### src/rtl/calculator_seq.sv
// Sequential unsigned calculator: add/sub/mul in one cycle, div/rem via
// a restoring shift-subtract divider, valid/ready on both sides.
module calculator_seq #(
    parameter int WIDTH     = 32,
    parameter int CNT_WIDTH = 16
) (
    input  logic                   clk,
    input  logic                   reset_low,
    input  logic                   in_valid,
    output logic                   in_ready,
    input  logic [WIDTH-1:0]       A,
    input  logic [WIDTH-1:0]       B,
    input  logic [2:0]             opcode,
    output logic                   out_valid,
    input  logic                   out_ready,
    output logic [2*WIDTH-1:0]     result,
    output logic [1:0]             status,
    output logic                   busy,
    output logic [CNT_WIDTH-1:0]   op_count
);

    localparam int IW = $clog2(WIDTH);

    localparam logic [1:0] ST_OK  = 2'd0;
    localparam logic [1:0] ST_DBZ = 2'd1;
    localparam logic [1:0] ST_BAD = 2'd2;

    typedef enum logic [1:0] {
        S_IDLE,
        S_DIV_ITER,
        S_DONE
    } state_t;

    state_t           r_state;
    logic             r_is_rem;
    logic [WIDTH-1:0] r_quot;
    logic [WIDTH-1:0] r_rem;
    logic [WIDTH-1:0] r_div;
    logic [IW-1:0]    r_iter;

    logic [WIDTH:0]       w_shift;
    logic [WIDTH:0]       w_diff;
    logic                 w_ge;
    logic [WIDTH-1:0]     w_rem_nx;
    logic [WIDTH-1:0]     w_quot_nx;
    logic [WIDTH:0]       w_sum;
    logic [WIDTH:0]       w_sub;
    logic [2*WIDTH-1:0]   w_prod;
    logic                 w_is_add;
    logic                 w_is_sub;
    logic                 w_is_mul;
    logic                 w_is_div;
    logic                 w_go_iter;
    logic [2*WIDTH-1:0]   w_fast_res;
    logic [1:0]           w_fast_st;

    // One restoring step: shift in next dividend bit, subtract if it fits
    assign w_shift   = {r_rem, r_quot[WIDTH-1]};
    assign w_diff    = w_shift - {1'b0, r_div};
    assign w_ge      = ~w_diff[WIDTH];
    assign w_rem_nx  = w_ge ? w_diff[WIDTH-1:0] : w_shift[WIDTH-1:0];
    assign w_quot_nx = {r_quot[WIDTH-2:0], w_ge};

    assign w_sum  = {1'b0, A} + {1'b0, B};
    assign w_sub  = {1'b0, A} - {1'b0, B};
    assign w_prod = {{WIDTH{1'b0}}, A} * {{WIDTH{1'b0}}, B};

    assign w_is_add  = (opcode == 3'd1);
    assign w_is_sub  = (opcode == 3'd2);
    assign w_is_mul  = (opcode == 3'd3);
    assign w_is_div  = (opcode == 3'd4) || (opcode == 3'd5);
    assign w_go_iter = w_is_div && (B != '0);

    always_comb begin
        w_fast_res = '0;
        w_fast_st  = ST_BAD;
        unique case (1'b1)
            w_is_add: begin
                w_fast_res = {{(WIDTH-1){1'b0}}, w_sum};
                w_fast_st  = ST_OK;
            end
            w_is_sub: begin
                w_fast_res = {{(WIDTH-1){1'b0}}, w_sub};
                w_fast_st  = ST_OK;
            end
            w_is_mul: begin
                w_fast_res = w_prod;
                w_fast_st  = ST_OK;
            end
            w_is_div: w_fast_st = ST_DBZ;
            default:  w_fast_st = ST_BAD;
        endcase
    end

    assign in_ready = (r_state == S_IDLE);
    assign busy     = (r_state != S_IDLE);

    always_ff @(posedge clk or negedge reset_low) begin
        if (!reset_low) begin
            r_state   <= S_IDLE;
            r_is_rem  <= 1'b0;
            r_quot    <= '0;
            r_rem     <= '0;
            r_div     <= '0;
            r_iter    <= '0;
            out_valid <= 1'b0;
            result    <= '0;
            status    <= ST_OK;
            op_count  <= '0;
        end else begin
            unique case (r_state)
                S_IDLE: begin
                    if (in_valid) begin
                        if (w_go_iter) begin
                            r_state  <= S_DIV_ITER;
                            r_is_rem <= (opcode == 3'd5);
                            r_quot   <= A;
                            r_rem    <= '0;
                            r_div    <= B;
                            r_iter   <= '0;
                        end else begin
                            r_state   <= S_DONE;
                            out_valid <= 1'b1;
                            result    <= w_fast_res;
                            status    <= w_fast_st;
                        end
                    end
                end
                S_DIV_ITER: begin
                    r_quot <= w_quot_nx;
                    r_rem  <= w_rem_nx;
                    r_iter <= r_iter + 1'b1;
                    if (r_iter == IW'(WIDTH-1)) begin
                        r_state   <= S_DONE;
                        out_valid <= 1'b1;
                        status    <= ST_OK;
                        result    <= r_is_rem ? {{WIDTH{1'b0}}, w_rem_nx}
                                              : {{WIDTH{1'b0}}, w_quot_nx};
                    end
                end
                S_DONE: begin
                    if (out_ready) begin
                        r_state   <= S_IDLE;
                        out_valid <= 1'b0;
                        op_count  <= op_count + 1'b1;
                    end
                end
                default: r_state <= S_IDLE;
            endcase
        end
    end

endmodule

### config.mk
export PLATFORM = asap7
export DESIGN_NAME = calculator_seq
export DESIGN_NICKNAME = d
export VERILOG_FILES = /design/src/rtl/calculator_seq.sv
export SDC_FILE = /design/constraint.sdc
export NUM_CORES = 2
export LEC_CHECK = 0
export BUFFER_PORTS_ARGS = -buffer_cell BUFx2_ASAP7_75t_R
export CORE_MARGIN = 2
export CORE_UTILIZATION = 51
export CORNER = BC
export CTS_CLUSTER_SIZE = 16
export DETAILED_ROUTE_END_ITERATION = 10
export GPL_ROUTABILITY_DRIVEN = 1
export PLACE_DENSITY = 0.76
export SYNTH_ARGS = -nofsm -noshare
export SYNTH_HDL_FRONTEND = slang
export SYNTH_SLANG_ARGS = --single-unit
### constraint.sdc
# times in ps, capacitances in fF
create_clock -name clk -period 730 [get_ports clk]
set_input_delay 36.5 -clock clk [delete_from_list [all_inputs] [get_ports clk]]
set_output_delay 36.5 -clock clk [all_outputs]
set_load 0.5 [all_outputs]
==> metrics <==
status complete, no violations; I/O pin total 156; critical path class in -> reg; clock skew about 12 ps; CP Capture Type flop; Seq cells post-synth between 150 and 200; setup violators final 0; Slowest-stage cell, CP FAx1; Worst Path Required 775 ps; synthesized instance count 6333; grt ovf 0; commonest non-fill, non-tap cell in the layout INVx1; maxcap violations 0; gpl congestion 0.652; area leader, netlist FAx1; IO buf count around 160; share of cells above drive strength 1 38.7%; design area 740 um2; first-pass GRT wire length 28.2 mm; Final min period 715 ps; cell depth of the worst flop-to-flop path 18; Crit Path Max Fanout 16; final wirelength 18.7 mm; RR Startpoint r_div[0]$_DFFE_PN0P_; global-route usage over all layers between 10% and 20%; number of global-route vias before repair 49584; Hold Path Class in -> async; synth top area cells FAx1 (26%), AND2x2 (14%), INVx1 (11%); Critical Path AT approximately 760 ps; vias per inst 7.35; RSZ-0062 raised after global routing no; worst skew pair latency 69 ps; CTS H-tree depth 4; syn_area_per_cell 0.108 um2; wire per inst 2.64 um; most frequent cells in the layout INVx1 (1798), AND2x2 (1106), FAx1 (889), BUFx3 (322), XNOR2x2 (296); final core occ a little under three fifths; Initial Utilization 51.5%; Rows 135; Nets 7708; worst slew pin tran ~280 ps; max_slew headroom 14.0%; ys async rst share 100%; clk root buf BUFx8; Most common cell on crit path FAx1; CTS Buf Count 17; via count 52182; Post-Layout Cell Count 7099; Core Region about 0.0013 mm2; ANT cells 0; drt drc 0; CTS clock-pin slew for the worst setup and hold paths 15 ps; final cycle utilization of the critical path 97.9%; placed cell areas 731 um2; ys flop type DFFASRHQNx1; die height 40.7 um; Post-CTS Setup Bufs 0; final-report hold violation count 0; clock buffer depth 2; R2R Path End result[9]$_DFFE_PN0P_; CTS Hold Bufs 4; register area share after synthesis 10.3%; DRT iter0 DRCs roughly 1500; post_cts resized 0; pre-CTS setup slack -23.9 ps; CP max stage delay 63 ps; largest net degree at the start of global routing 113; DPL Wire Length between 15 and 20 mm; CP Launch Type input port; R2R setup slack 166 ps; Synth Cell Area slightly below 700 um2; fin. max-slew vios 0; placed insts 7062; Layout area overhead 7.76%; Fmax 1400 MHz; die area 0.00166 mm2; antenna-violating nets left 0; die width roughly 41 um; setup ws final roughly 15 ps; # clock sinks 187; router iterations before antenna repair 5; CTS tree built; Yosys cell types 48; post-synth top area share about a quarter; Synth Warn # 1
==> metrics by stage <==
step | setup TNS [ps] | hold slack, ps
floorplan | -0.0328 | 19.6
global placement | -243 | 38.7
detailed placement | -341 | 39.4
CTS | 0 | 2.58
global route | 0 | 7.05
finish | 0 | 4.92
==> registers in the layout, indices dropped and copies added (netlist names) <==
name / count
result: 64
r_div: 32
r_quot: 32
r_rem: 32
op_count: 16
r_iter: 5
r_state: 2
status: 2
out_valid: 1
r_is_rem: 1
==> synth_stat cells (9+ instances only) <==
cell            n
AND2x2       1106
AND3x1         98
AND4x1         19
AO21x1        183
AO221x1        30
AO22x1         17
AO32x1         68
AOI21x1        69
BUFx2         352
DFFASRHQNx1   187
FAx1          889
INVx1        1798
MAJx2          96
NAND2x1       197
NAND3x1        11
NOR2x1        157
OA211x2        95
OA21x2        117
OAI21x1        50
OAI22x1        11
OR2x2         104
OR3x1         118
OR4x1          19
XNOR2x1         9
XNOR2x2       296
XOR2x2        154
==> worst max-delay path, delay by kind of cell <==
kind | cells | cell delay [ps]
fa+ha+maj | 9 | 329
compound gates | 5 | 114
simple gates | 4 | 99
buf+inv | 9 | 158
==> routing by layer <==
| layer | track usage (%) | routed length, um | up-vias |
|---|---|---|---|
| M1 | - | - | 17231 |
| M3 | 29.1 | 9610 | 4792 |
| M2 | 28.6 | 4870 | 29627 |
| M7 | 0.0133 | 1 | - |
| M6 | 0.0622 | 35 | 2 |
| M4 | 4.50 | 3320 | 508 |
| M5 | 3.87 | 886 | 22 |
==> logic make-up (layout without fill, tap and decap cells) <==
kind of cell             after synthesis  count (layout)  share of synthesized area [%]
AO/OA/AOI/OAI                        696             696                           11.5
XOR/XNOR                             459             459                           10.7
adder cells (fa/ha/maj)              985             985                           28.2
buffers and inverters               2158            2400                           15.3
flip-flops                           187             187                           10.3
other                                  1             187                        0.00637
AND/OR/NAND/NOR                     1847            1847                           23.9
==> how the worst max path moves through the flow <==
| stage | to | depth (start not counted) | startpoint |
|---|---|---|---|
| global route | result[31]$_DFFE_PN0P_ | 29 | A[4] |
| detailed placement | result[58]$_DFFE_PN0P_ | 28 | A[4] |
| floorplan | result[39]$_DFFE_PN0P_ | 34 | A[0] |
| global placement | result[58]$_DFFE_PN0P_ | 29 | B[4] |
| CTS | result[58]$_DFFE_PN0P_ | 27 | A[17] |
| finish | result[58]$_DFFE_PN0P_ | 27 | A[17] |
==> area by class of cell <==
cell class,instances,area (um2)
clock inverter,14,3.54
sequential,187,70.9
multi-input combinational,3987,511
clock buffer,18,5.38
tie,187,8.18
inverter,1799,78.7
tap,338,9.86
timing repair buffer,569,52.5
fill,6656,594
Power is left out: the tool's default activity adds up to more than one toggle a clock period on the data nets, which glitch-free logic cannot reach.
